==> src/rtl/pc_ras_gen.sv <==
// Fetch-stage program counter with prioritised next-PC selection and a circular
// return-address stack that predicts return targets.
module pc_ras_gen #(
  parameter int unsigned            ADDR_W    = 32,
  parameter int unsigned            STEP      = 1,
  parameter logic [ADDR_W-1:0]      RESET_VEC = '0,
  parameter logic [ADDR_W-1:0]      EXC_VEC   = 'h10,
  parameter int unsigned            RAS_DEPTH = 4
) (
  input  logic                         clk,
  input  logic                         rst,
  input  logic                         stall,
  input  logic                         exc_valid,
  input  logic                         redir_valid,
  input  logic [ADDR_W-1:0]            redir_pc,
  input  logic                         call_valid,
  input  logic [ADDR_W-1:0]            call_target,
  input  logic                         ret_valid,
  input  logic [ADDR_W-1:0]            ret_fallback,
  output logic [ADDR_W-1:0]            PC,
  output logic [ADDR_W-1:0]            PC4,
  output logic [$clog2(RAS_DEPTH):0]   ras_count,
  output logic                         ras_miss
);

  localparam int unsigned PtrW = $clog2(RAS_DEPTH);
  localparam int unsigned CntW = PtrW + 1;
  localparam logic [ADDR_W-1:0] StepW = ADDR_W'(STEP);
  localparam logic [CntW-1:0]   CntMax = CntW'(RAS_DEPTH);

  logic [ADDR_W-1:0] pc_q, pc_d;
  logic [PtrW-1:0]   top_q, top_d;
  logic [CntW-1:0]   cnt_q, cnt_d;
  logic              miss_q, miss_d;
  logic [ADDR_W-1:0] ras_q [RAS_DEPTH];
  logic              push;
  logic [PtrW-1:0]   wr_ptr;
  logic [ADDR_W-1:0] pc_seq;

  assign pc_seq = pc_q + StepW;
  assign wr_ptr = top_q + PtrW'(1);

  always_comb begin
    pc_d   = pc_q;
    top_d  = top_q;
    cnt_d  = cnt_q;
    miss_d = 1'b0;
    push   = 1'b0;
    if (exc_valid) begin
      pc_d  = EXC_VEC;
      top_d = '0;
      cnt_d = '0;
    end else if (redir_valid) begin
      pc_d = redir_pc;
    end else if (stall) begin
      pc_d = pc_q;
    end else if (ret_valid) begin
      if (cnt_q != '0) begin
        pc_d  = ras_q[top_q];
        top_d = top_q - PtrW'(1);
        cnt_d = cnt_q - CntW'(1);
      end else begin
        pc_d   = ret_fallback;
        miss_d = 1'b1;
      end
    end else if (call_valid) begin
      pc_d  = call_target;
      push  = 1'b1;
      top_d = wr_ptr;
      // A full stack overwrites its oldest entry, so the count saturates.
      cnt_d = (cnt_q == CntMax) ? cnt_q : cnt_q + CntW'(1);
    end else begin
      pc_d = pc_seq;
    end
  end

  always_ff @(posedge clk or posedge rst) begin
    if (rst) begin
      pc_q   <= RESET_VEC;
      top_q  <= '0;
      cnt_q  <= '0;
      miss_q <= 1'b0;
    end else begin
      pc_q   <= pc_d;
      top_q  <= top_d;
      cnt_q  <= cnt_d;
      miss_q <= miss_d;
    end
  end

  // Entry contents are don't-care after reset; validity is tracked by cnt_q.
  always_ff @(posedge clk) begin
    if (push) begin
      ras_q[wr_ptr] <= pc_seq;
    end
  end

  assign PC        = pc_q;
  assign PC4       = pc_seq;
  assign ras_count = cnt_q;
  assign ras_miss  = miss_q;

endmodule
==> config.mk <==
export PLATFORM = asap7
export DESIGN_NAME = pc_ras_gen
export DESIGN_NICKNAME = d
export VERILOG_FILES = /design/src/rtl/pc_ras_gen.sv
export SDC_FILE = /design/constraint.sdc
export NUM_CORES = 1
export LEC_CHECK = 0
export ABC_CLOCK_PERIOD_IN_PS = 860
export BUFFER_PORTS_ARGS = -buffer_cell BUFx2_ASAP7_75t_R
export CORE_MARGIN = 1.5
export CORE_UTILIZATION = 63
export CORNER = TC
export CTS_BUF_LIST = BUFx8_ASAP7_75t_R
export DETAILED_ROUTE_END_ITERATION = 8
export HOLD_SLACK_MARGIN = 6.0
export PLACE_DENSITY = 0.9
export SLEW_MARGIN = 5
export SYNTH_ARGS = -nofsm -noshare
export SYNTH_HDL_FRONTEND = slang
export SYNTH_SLANG_ARGS = --single-unit
==> constraint.sdc <==
# times in ps, capacitances in fF
create_clock -name clk -period 860 [get_ports clk]
set_input_delay 86 -clock clk [delete_from_list [all_inputs] [get_ports clk]]
set_output_delay 86 -clock clk [all_outputs]
set_load 0.5 [all_outputs]
Word-level counts from Yosys, hierarchy flattened
Memory sizes are Yosys's and may differ from the RTL's.
Cells that the tools add are included.
- register bits: 38
- latch bits: 0
- RAM bits: 128
- bits in read-only memories: 0
- input port bits: 103
- output and inout port bits: 68
- logic and storage cells: 51
- memories kept: 1
- memory list (name ; words ; width ; read ports ; clocked after memory_dff ; wr ports ; RTL line ; source):
    ras_q ; 4 ; 32 ; 1 ; 0 ; 1 ; 35 ; logic [ADDR_W-1:0] ras_q [RAS_DEPTH];
- add/sub/neg operators: 5
- multipliers: 0
- div/mod/pow operators: 0
- magnitude comparators: 0
- equality and inequality tests: 6
- shift operators: 0
- multiplexer cells: 31
- bitwise operators: 0
- reductions and logical operators: 4
- operators with widths (cell ; number):
    $mux W32 ; 6
    $add A32 B1 Y32 const B ; 1
    $mux W3 ; 7
    $mux W1 ; 12
    $mux W2 ; 6
    $reduce_bool A3 Y1 ; 2
    $reduce_and A5 Y1 ; 1
    $reduce_and A4 Y1 ; 1
    $add A3 B1 Y3 const B ; 1
    $eq A3 B3 Y1 const B ; 1
    $ne A3 B1 Y1 const B ; 1
    $ne A3 B2 Y1 const B ; 1
    $ne A3 B3 Y1 const B ; 1
    $sub A3 B1 Y3 const B ; 1
    $add A2 B1 Y2 const B ; 1
    $ne A2 B1 Y1 const B ; 1
    $ne A2 B2 Y1 const B ; 1
    $sub A2 B1 Y2 const B ; 1

Logic depth before layout (Yosys ltp)
Gate-level depths: netlist of the first run.
- depth in word-level cells: 7
- mapped depth: 10
- depth with buffers taken out: 6

Worst setup path before layout of the first run
No wires, ideal clock.
- kind: flip-flop to output port
- from: register pc_q[0] (netlist: PC[0])
- to: output port PC4[29]
- arrival: 295.6 ps
- data required time: 774.0 ps
- setup slack: 478.4 ps
- cell stages (with the launch flop): 9
- path buffers: 3
- cell sequence: DFFASRHQNx1 BUFx6f OR5x1 OR4x1 OR3x1 BUFx6f OAI21x1 OA21x2 BUFx2
- word-level cells in the longest chain between the ends: 1
- ends and longest elaborated chain (item ; RTL line ; source):
    start, declared ; 31 ; logic [ADDR_W-1:0] pc_q, pc_d;
    start signal, assigned ; 84 ; pc_q <= pc_d;
    $add A32 B1 Y32 ; 40 ; assign pc_seq = pc_q + StepW;
    end, declared ; 21 ; output logic [ADDR_W-1:0] PC4,
Every way passes these cells.

Worst setup path after layout of the first run
- from: register top_q[0]
- to: memory ras_q[2][14]
- word-level cells in the longest chain between the ends: 1
- ends and longest elaborated chain (item ; RTL line ; source):
    start, declared ; 32 ; logic [PtrW-1:0] top_q, top_d;
    start signal, assigned ; 85 ; top_q <= top_d;
    $add A2 B1 Y2 ; 41 ; assign wr_ptr = top_q + PtrW'(1);
    end, declared ; 35 ;
Every way passes these cells.

==> qor.yml, run 1 <==
route.m3.wl_um: 1730
clk-insertion-delay-late_ps: 67
tns_ps: 0
avgSynthCellArea_um2: 0.126
drive_gt1_frac: 0.369
yosysUniqueCellTypes: 40
synth_area_um2: 135
synth_seq_cells: 166
grt.overflow.total: 0
worst-setup-path-type: "flop to flop"
worst-path-max-fanout: 33
cts_tree: "done"
ys_async_sr_fraction: 0.229
slew_viol_final: 0
core_um2: 209
cts_sinks: 166
port_buffers: 170
ys.flop_type: "DFFHQNx1"
required_ps: 911
finalHoldViolations: 0
htree_levels: 4
fp.dieH_um: 17.6
post-cts-setup-buffers: 0
synth_most_common_cell: "AO21x1"
ys_seq_area_frac: 0.384
critPathCaptureType: "flop"
dr.first_iter.drc_count: 343
p_total_uw: 944
rows: 53
initial_utilization: 0.646
vias: 11000
rsz0062_at_grt: "no"
routedWlPerCell_um: 2.60
finClkSkew_ps: 7.37
cts_resized: 0
status: "completed"
synth_area_leader_cell: "DFFHQNx1"
grt_max_degree: 110
max_cap_viol_count: 0
io_pins: 171
start_kind: "flop"
slew_headroom: 0.141
grt_pass1_wl_um: 5200
hold_class: "primary input to flop"
route.final.wire_length_um: 3490
yosys-top-cells-area: "DFFHQNx1 (28%), DFFASRHQNx1 (11%), AO21x1 (9.9%)"
place_ws_ps: 320
dp_hpwl_um: 2490
grt_usage: 0.133
die_area_um2: 311
ys_warn_count: 1
cts_made_buffers: 17
cellPowerDensity_mw_per_mm2: 6270
worstPathArrival_ps: 617
drt-pass1-iter-count: 4
yosysTopAreaCellShare: 0.277
detail-route-antenna-nets: 0
fmax_mhz: 1760
wl_m2_um: 1090
grt_pass1_vias: 9845
diodes: 0
synth_cells: 1070
fin_nets: 1323
drc: 0
synth_common_cells: "AO21x1 (153), DFFHQNx1 (128), INVx1 (113), BUFx2 (80), OA211x2 (77)"
ir_drop_mv: 2.32
vias_per_cell: 8.24
clock_path_buffers: 2
power_leakage_nw: 122
gp_congestion: 0.585
areaGrowthSynthToFinish_pct: 11.7
layout.cells.non_filler: 1338
fin_ws_ps: 293
cts.reportedPaths.clkPinSlew_ps: 19
die_w_um: 17.6
cts_hold_buf: 0
period_share: 0.659
post-route-min-period_ps: 567
finalSetupViolations: 0
cts-root-buf: "BUFx8"
route.m4.wl_um: 540
dp_cells: 1306
worstMarginPinSlew_ps: 275
r2r_setup_slack_ps: 293
worst paths after layout:
kind / from / end / cells past startpoint
max in group asynchronous: rst / PC[4]$_DFFE_PP0P_ / 3
worst min register to register: ras_q[3][7]$_DFFE_PP_ / ras_q[3][7]$_DFFE_PP_ / 2
worst max register to register: top_q[0]$_DFFE_PP0P_ / ras_q[2][14]$_DFFE_PP_ / 6
worst max-delay path: top_q[0]$_DFFE_PP0P_ / ras_q[2][14]$_DFFE_PP_ / 6
min in group asynchronous: rst / PC[16]$_DFFE_PP0P_ / 3
worst min-delay path: redir_pc[9] / PC[9]$_DFFE_PP0P_ / 3
registers in the layout, summed over array words and instances, names as in the netlist:
register,count
top_q,2
ras_q,128
ras_count,3
ras_miss,1
PC,32
cell families (layout without fill, tap and decap cells):
| kind of cell | count (synthesis) | count (layout) | synth area share |
|---|---|---|---|
| compound gates | 363 | 363 | 0.287 |
| xor+xnor | 26 | 26 | 0.0312 |
| fa+ha+maj | 1 | 1 | 0.00151 |
| buf+inv | 198 | 323 | 0.0853 |
| flops | 166 | 166 | 0.384 |
| other cells | 1 | 38 | 0.000324 |
| simple gates | 315 | 315 | 0.211 |
final cells by class:
| cell class | instances | area (um2) |
|---|---|---|
| multi-input combinational | 705 | 71.6 |
| fill | 1071 | 58.1 |
| sequential | 166 | 51.7 |
| timing repair buffer | 178 | 13.2 |
| inverter | 113 | 4.94 |
| clock buffer | 18 | 3.15 |
| tap | 106 | 3.09 |
| tie | 38 | 1.66 |
| clock inverter | 14 | 1.28 |
report_power, final:
group          leakage, nW  internal [mW]  switching [mW]  total, mW
Sequential            34.6          0.332          0.0551      0.387
Clock                 5.46         0.0774          0.0884      0.166
Combinational         82.3          0.207           0.184      0.391
per-layer routing:
layer | GRT usage | share of wire
M2 | 0.290 | 0.31
M3 | 0.281 | 0.50
M4 | 0.0401 | 0.15
M5 | 0.0331 | 0.036
M6 | 0 | 0
M7 | 0 | 0
worst max-delay path: stages (launching register included):
cell and delay, ps:
DFFASRHQNx1 145, INVx1 106, BUFx3 54, AND2x2 32, AND4x1 130, AND2x2 48, AO21x1 17
placed cells by master, fill, tap and decap left out, types with 18 or more instances in the layout:
cell type / instances
XNOR2x2: 21
OA21x2: 48
OR3x1: 53
BUFx2: 170
NAND2x1: 60
DFFHQNx1: 128
OR2x2: 18
AO221x1: 22
INVx1: 117
AO21x1: 153
AND2x2: 73
BUFx8: 18
DFFASRHQNx1: 38
TIEHIx1: 38
NOR2x1: 73
OA211x2: 77
per-stage QoR:
stage | hold slack (ps) | area, um2 | util
floorplan | 61.6 | 136 | -
global placement | 64.2 | 146 | 0.700
detailed placement | 63.9 | 146 | 0.700
CTS | 47.7 | 151 | 0.722
global route | 47.5 | 151 | 0.722
finish | 48.7 | 151 | 0.722
(Power assumes the default switching activity.)
==> run 2: changes to the inputs <==
Settings changed: ABC_AREA from default to 1, ABC_CLOCK_PERIOD_IN_PS 860 to 550, CORE_UTILIZATION 63 to 59, PLACE_DENSITY 0.9 to 0.85.
Clock period 860 ps to 550 ps, I/O delays scaled along.
==> run 2 against run 1 <==
Routed wire length shrank 3.7%; clock power increased by 66%; flip-flop and latch count is the same; cell count grew 2.9%; via count shrank 5.1%; sequential power rose by 83%; die area increased by 11%; critical endpoint is now PC4[20]; largest cell class unchanged; largest power group is now sequential cells.
==> qor.yml, run 2 <==
cts_made_buffers: 17  # unchanged
largest_reg_flops: 128  # unchanged
avgSynthCellArea_um2: 0.132  # was 0.126 um2
top_register: "ras_q"  # unchanged
worstSetupStartpoint: "PC[0]$_DFFE_PP0P_"  # was top_q[0]$_DFFE_PP0P_
dp_cells: 1346  # was 1306
fmax_mhz: 2300
cpLargestDelayFamily: "simple AND/OR/NAND/NOR gates"  # unchanged
vias_per_cell: 7.60  # was 8.24
grt_pass1_wl_um: 5140  # was 5200 um
cts_resized: 0  # unchanged
grt_usage: 0.117  # was 0.133
fin_hold_ws_ps: 12.1  # was 48.7 ps
clock_path_buffers: 2  # unchanged
fin_nets: 1355  # was 1323
final_common_cell: "NOR2x1"  # was BUFx2
cts_sinks: 166  # unchanged
rr_worst_depth: 6  # unchanged
cpPeakStageDelay_ps: 96  # was 145 ps
grt_max_degree: 47  # was 110
drive_gt1_frac: 0.249  # was 0.369
yosys-top-cells-area: "DFFHQNx1 (26%), NOR2x1 (12%), DFFASRHQNx1 (10%)"  # was DFFHQNx1 (28%), DFFASRHQNx1 (11%), AO21x1 (9.9%)
finalSetupViolations: 0  # unchanged
drc: 0  # unchanged
grt_pass1_vias: 9610  # was 9845
ys.flop_type: "DFFHQNx1"  # unchanged
worstMarginPinSlew_ps: 224  # was 275 ps
finalHoldViolations: 0  # unchanged
fin_ws_ps: 114  # was 293 ps
grtUsagem2: 0.281  # was 0.290
yosysTopAreaCellShare: 0.261  # was 0.277
worstPathArrival_ps: 381  # was 617 ps
place_ws_ps: 169  # was 320 ps
yosysUniqueCellTypes: 36  # was 40
worst-path-max-fanout: 9  # was 33
power_leakage_nw: 118  # was 122 nW
tns_ps: 0  # unchanged
initial_utilization: 0.598  # was 0.646
start_kind: "flop"  # unchanged
areaGrowthSynthToFinish_pct: 12.3  # was 11.7%
crit_buf_inv: 1  # was 2
rsz0062_at_grt: "no"  # unchanged
ir_drop_mv: 3.80  # was 2.32 mV
dp_hpwl_um: 2570  # was 2490 um
route.m4.wl_um: 485  # was 540 um
rows: 57  # was 53
fp.dieH_um: 18.6  # was 17.6 um
max_cap_viol_count: 0  # unchanged
cts_hold_buf: 0  # unchanged
synth_cells: 1082  # was 1070
post-route-min-period_ps: 436
utilization: 0.671  # was 0.722
design_area_um2: 161  # was 151 um2
clk-insertion-delay-late_ps: 65  # was 67 ps
ys_async_sr_fraction: 0.229  # unchanged
drt-pass1-iter-count: 4  # unchanged
wl_m2_um: 1170  # was 1090 um
dr.first_iter.drc_count: 277  # was 343
port_buffers: 170  # unchanged
most-common-layout-cells: "NOR2x1 (193), BUFx2 (170), AO21x1 (140), DFFHQNx1 (128), OAI21x1 (112)"  # was BUFx2 (170), AO21x1 (153), DFFHQNx1 (128), INVx1 (117), OA211x2 (77)
io_pins: 171  # unchanged
period_share: 0.792
post-cts-setup-buffers: 0  # unchanged
cp_num_cells: 7  # was 6
slew_viol_final: 0  # unchanged
finClkSkew_ps: 5.11  # was 7.37 ps
gp_congestion: 0.578  # was 0.585
grtUsagem3: 0.224  # was 0.281
crit_top_cell: "NOR2x2"  # was AND2x2
vias: 10500  # was 11.0k
path_cells: "NOR2x2, NAND2x2, NOR2x2, NAND2x1, NOR2x1, XOR2x2, BUFx2"  # was INVx1, BUFx3, AND2x2, AND4x1, AND2x2, AO21x1
synth_seq_cells: 166  # unchanged
use_m4: 0.0343  # was 0.0401
required_ps: 495  # was 911 ps
hold_class: "primary input to flop"  # unchanged
core_um2: 239  # was 209 um2
htree_levels: 4  # unchanged
synth_area_um2: 143  # was 135 um2
p_total_mw: 1.64  # was 944 uW
cellPowerDensity_mw_per_mm2: 10200  # was 6270 mW/mm2
diodes: 0  # unchanged
crit_slowest_cell: "DFFASRHQNx1"  # unchanged
routedWlPerCell_um: 2.44  # was 2.60 um
r2r_start: "top_q[1]$_DFFE_PP0P_"  # was top_q[0]$_DFFE_PP0P_
endpoint: "PC4[20]"  # was ras_q[2][14]$_DFFE_PP_
cts-root-buf: "BUFx8"  # unchanged
grt.overflow.total: 0  # unchanged
status: "completed"  # unchanged
synth_most_common_cell: "NOR2x1"  # was AO21x1
route.m3.wl_um: 1550  # was 1730 um
r2r-end: "ras_q[2][20]$_DFFE_PP_"  # was ras_q[2][14]$_DFFE_PP_
placed_area_um2: 155  # was 146 um2
critPathCaptureType: "output pin"  # was flop
r2r_setup_slack_ps: 182  # was 293 ps
die_area_um2: 345  # was 311 um2
ys_seq_area_frac: 0.362  # was 0.384
worst-setup-path-type: "flop to output pin"  # was flop to flop
synth_common_cells: "NOR2x1 (193), AO21x1 (140), DFFHQNx1 (128), OAI21x1 (112), NAND2x1 (75)"  # was AO21x1 (153), DFFHQNx1 (128), INVx1 (113), BUFx2 (80), OA211x2 (77)
cts_tree: "done"  # unchanged
die_w_um: 18.6  # was 17.6 um
detail-route-antenna-nets: 0  # unchanged
layout.cells.non_filler: 1377  # was 1338
slew_headroom: 0.301  # was 0.141
synth_area_leader_cell: "DFFHQNx1"  # unchanged
fillers: 1252  # was 1071
cts.reportedPaths.clkPinSlew_ps: 20  # was 19 ps
busiest_layer: "M2"  # unchanged
route.final.wire_length_um: 3360  # was 3490 um
ys_warn_count: 1  # unchanged
==> run 2: kinds of logic after synthesis <==
logic type	synth area share
xor gates and xnor gates	0.0235
adders and majority gates	0.00143
and+or+nand+nor	0.237
AOI/OAI and AO/OA	0.305
DFF	0.362
other	0.000306
buffers and inverters	0.0714
==> run 2: metal layers <==
metal | part of all wire | vias up
M1 | - | 3916
M3 | 0.46 | 847
M4 | 0.14 | 152
M6 | 0 | 0
M7 | 0 | -
M2 | 0.35 | 5546
M5 | 0.044 | 2
==> run 2: how the worst min path moves through the flow <==
stage                               to  cells after the start                from
finish              PC[30]$_DFFE_PP0P_                      3        redir_pc[30]
global route         PC[3]$_DFFE_PP0P_                      3         redir_pc[3]
CTS                  PC[3]$_DFFE_PP0P_                      3         redir_pc[3]
detailed placement  PC[12]$_DFFE_PP0P_                      1  PC[12]$_DFFE_PP0P_
global placement    PC[12]$_DFFE_PP0P_                      1  PC[12]$_DFFE_PP0P_
floorplan            PC[3]$_DFFE_PP0P_                      2         redir_pc[3]
==> run 2: worst reg2reg max path, stage delays in order (launching register included) <==
cell and delay [ps]:
DFFASRHQNx1 94, INVx1 34, NOR2x1 42, AND2x2 82
BUFx6f 59, NOR2x1 30, AO21x1 24
==> run 2: final cells by class <==
| cell class | instances | area (um2) | area share |
|---|---|---|---|
| inverter | 75 | 3.46 | 0.0215 |
| multi-input combinational | 769 | 81.1 | 0.505 |
| tie | 38 | 1.66 | 0.0103 |
| tap | 114 | 3.32 | 0.0207 |
| sequential | 166 | 51.7 | 0.322 |
| clock inverter | 13 | 2.41 | 0.0150 |
| timing repair buffer | 184 | 13.9 | 0.0862 |
| clock buffer | 18 | 3.15 | 0.0196 |
==> run 2: report_power, final <==
group | switching, mW | internal [mW]
Sequential | 0.129 | 0.580
Combinational | 0.356 | 0.303
Clock | 0.148 | 0.126
==> run 3: changes to the inputs <==
Settings changed: ABC_CLOCK_PERIOD_IN_PS 550 to 430.
Clock period 550 ps to 430 ps, I/O delays scaled along.
==> run 3 against run 2 <==
Utilization grew 1.1 points; cell area grew 1.6%; cell count grew 2.1%; critical path depth is the same; clock power grew 28%; first-iteration DRC count shrank 25%; via count grew 1.6%; non-clock buffer count grew 28; clock skew grew 0.30 ps; register-to-register slack lost 110 ps; sequential power grew 29%; routed wire length grew 5.2%; critical path type unchanged; critical endpoint is now PC4[28].
==> qor.yml, run 3 (same netlist as run 2, synthesis figures left out) <==
vias: 10600  # was 10.5k
slew_headroom: 0.430  # was 0.301
final_common_cell: "NOR2x1"  # unchanged
worstSetupStartpoint: "PC[4]$_DFFE_PP0P_"  # was PC[0]$_DFFE_PP0P_
grt.overflow.total: 0  # unchanged
clock_path_buffers: 2  # unchanged
areaGrowthSynthToFinish_pct: 14.1  # was 12.3%
finalSetupViolations: 0  # unchanged
max_cap_viol_count: 0  # unchanged
start_kind: "flop"  # unchanged
critPathCaptureType: "output pin"  # unchanged
initial_utilization: 0.598  # unchanged
cts_made_buffers: 17  # unchanged
crit_buf_inv: 1  # unchanged
fp.dieH_um: 18.6  # unchanged
period_share: 0.947
largest_reg_flops: 128  # unchanged
drive_gt1_frac: 0.265  # was 0.249
most-common-layout-cells: "NOR2x1 (193), BUFx2 (188), AO21x1 (140), DFFHQNx1 (128), OAI21x1 (112)"  # was NOR2x1 (193), BUFx2 (170), AO21x1 (140), DFFHQNx1 (128), OAI21x1 (112)
rows: 57  # unchanged
top_register: "ras_q"  # unchanged
ir_drop_mv: 4.50  # was 3.80 mV
hold_class: "primary input to flop"  # unchanged
die_w_um: 18.6  # unchanged
tns_ps: 0  # unchanged
cpLargestDelayFamily: "simple AND/OR/NAND/NOR gates"  # unchanged
fin_nets: 1383  # was 1355
fmax_mhz: 2460
layout.cells.non_filler: 1406  # was 1377
finalHoldViolations: 0  # unchanged
post-route-min-period_ps: 407
route.final.wire_length_um: 3530  # was 3360 um
routedWlPerCell_um: 2.51  # was 2.44 um
core_um2: 239  # unchanged
slew_viol_final: 0  # unchanged
worst-path-max-fanout: 7  # was 9
status: "completed"  # unchanged
fin_ws_ps: 22.9  # was 114 ps
multi_input_area_um2: 81.1  # unchanged
io_pins: 171  # unchanged
grt_max_degree: 43  # was 47
placed_area_um2: 156  # was 155 um2
power_leakage_nw: 120  # was 118 nW
detail-route-antenna-nets: 0  # unchanged
die_area_um2: 345  # unchanged
fin_hold_ws_ps: 9.45  # was 12.1 ps
cts.reportedPaths.clkPinSlew_ps: 19  # was 20 ps
port_buffers: 170  # unchanged
seq_area_um2: 51.7  # unchanged
worstPathArrival_ps: 364  # was 381 ps
worstMarginPinSlew_ps: 183  # was 224 ps
cts_sinks: 166  # unchanged
fillers: 1206  # was 1252
wl_m2_um: 1210  # was 1170 um
cellPowerDensity_mw_per_mm2: 13000  # was 10200 mW/mm2
dr.first_iter.drc_count: 209  # was 277
p_total_mw: 2.11  # was 1.64 mW
grt_pass1_vias: 9762  # was 9610
r2r_start: "top_q[0]$_DFFE_PP0P_"  # was top_q[1]$_DFFE_PP0P_
cts-root-buf: "BUFx8"  # unchanged
crit_slowest_cell: "DFFASRHQNx1"  # unchanged
grt_pass1_wl_um: 5380  # was 5140 um
gp_congestion: 0.593  # was 0.578
route.m3.wl_um: 1620  # was 1550 um
dp_cells: 1353  # was 1346
route.m4.wl_um: 511  # was 485 um
utilization: 0.682  # was 0.671
clk-insertion-delay-late_ps: 65  # about the same
drt-pass1-iter-count: 4  # unchanged
dp_hpwl_um: 2670  # was 2570 um
required_ps: 387  # was 495 ps
grt_usage: 0.123  # was 0.117
vias_per_cell: 7.56  # was 7.60
drc: 0  # unchanged
cpPeakStageDelay_ps: 89  # was 96 ps
htree_levels: 4  # unchanged
rsz0062_at_grt: "no"  # unchanged
path_cells: "NOR2x1, NAND2x1, NOR2x2, NAND2x1, NOR2x1, XOR2x2, BUFx2"  # was NOR2x2, NAND2x2, NOR2x2, NAND2x1, NOR2x1, XOR2x2, BUFx2
place_ws_ps: 83.7  # was 169 ps
diodes: 0  # unchanged
worst-setup-path-type: "flop to output pin"  # unchanged
hp-start: "redir_pc[31]"  # was redir_pc[30]
cts_tree: "done"  # unchanged
design_area_um2: 163  # was 161 um2
finClkSkew_ps: 5.42  # was 5.11 ps
[run 3: metal layers]
metal | share of wire | track usage
M7 | 0 | 0
M6 | 0.0011 | 0
M5 | 0.051 | 0.0412
M4 | 0.14 | 0.0384
M3 | 0.46 | 0.235
M2 | 0.34 | 0.291
[run 3: worst reg2reg max path, delay by kind of cell (launching register included)]
family	cells	stage delay [ps]
flip-flops	1	93
buffers and inverters	1	39
AND/OR/NAND/NOR	2	131
AO/OA/AOI/OAI	3	86
[run 3: path summary, 6_finish.rpt]
path	end	slack, ps	cells after the start
setup reg to reg	PC[1]$_DFFE_PP0P_	76	6
hold / removal	PC[31]$_DFFE_PP0P_	9	3
max in group asynchronous	top_q[0]$_DFFE_PP0P_	373	3
min in group asynchronous	PC[21]$_DFFE_PP0P_	12	3
setup / recovery	PC4[28]	23	7
hold reg to reg	PC[12]$_DFFE_PP0P_	66	1
[run 3: layout make-up]
type	count	area share
clock buffer	18	0.0193
clock inverter	14	0.0164
inverter	75	0.0212
multi-input combinational	769	0.497
sequential	166	0.317
tap	114	0.0204
tie	38	0.0102
timing repair buffer	212	0.0987
[run 3: report_power, final]
group	switching [mW]	total (mW)	internal, mW
Clock	0.191	0.353	0.162
Combinational	0.458	0.851	0.392
Sequential	0.168	0.910	0.742
[run 3: timing repair]
| item | in CTS | in global routing |
|---|---|---|
| hold endpoints to repair | 18 | 0 |
| setup buffers | 0 | 3 |
| gates resized for setup | 0 | 0 |
| hold buffers | 18 | 0 |
| endpoints found under the setup margin | 0 | 5 |
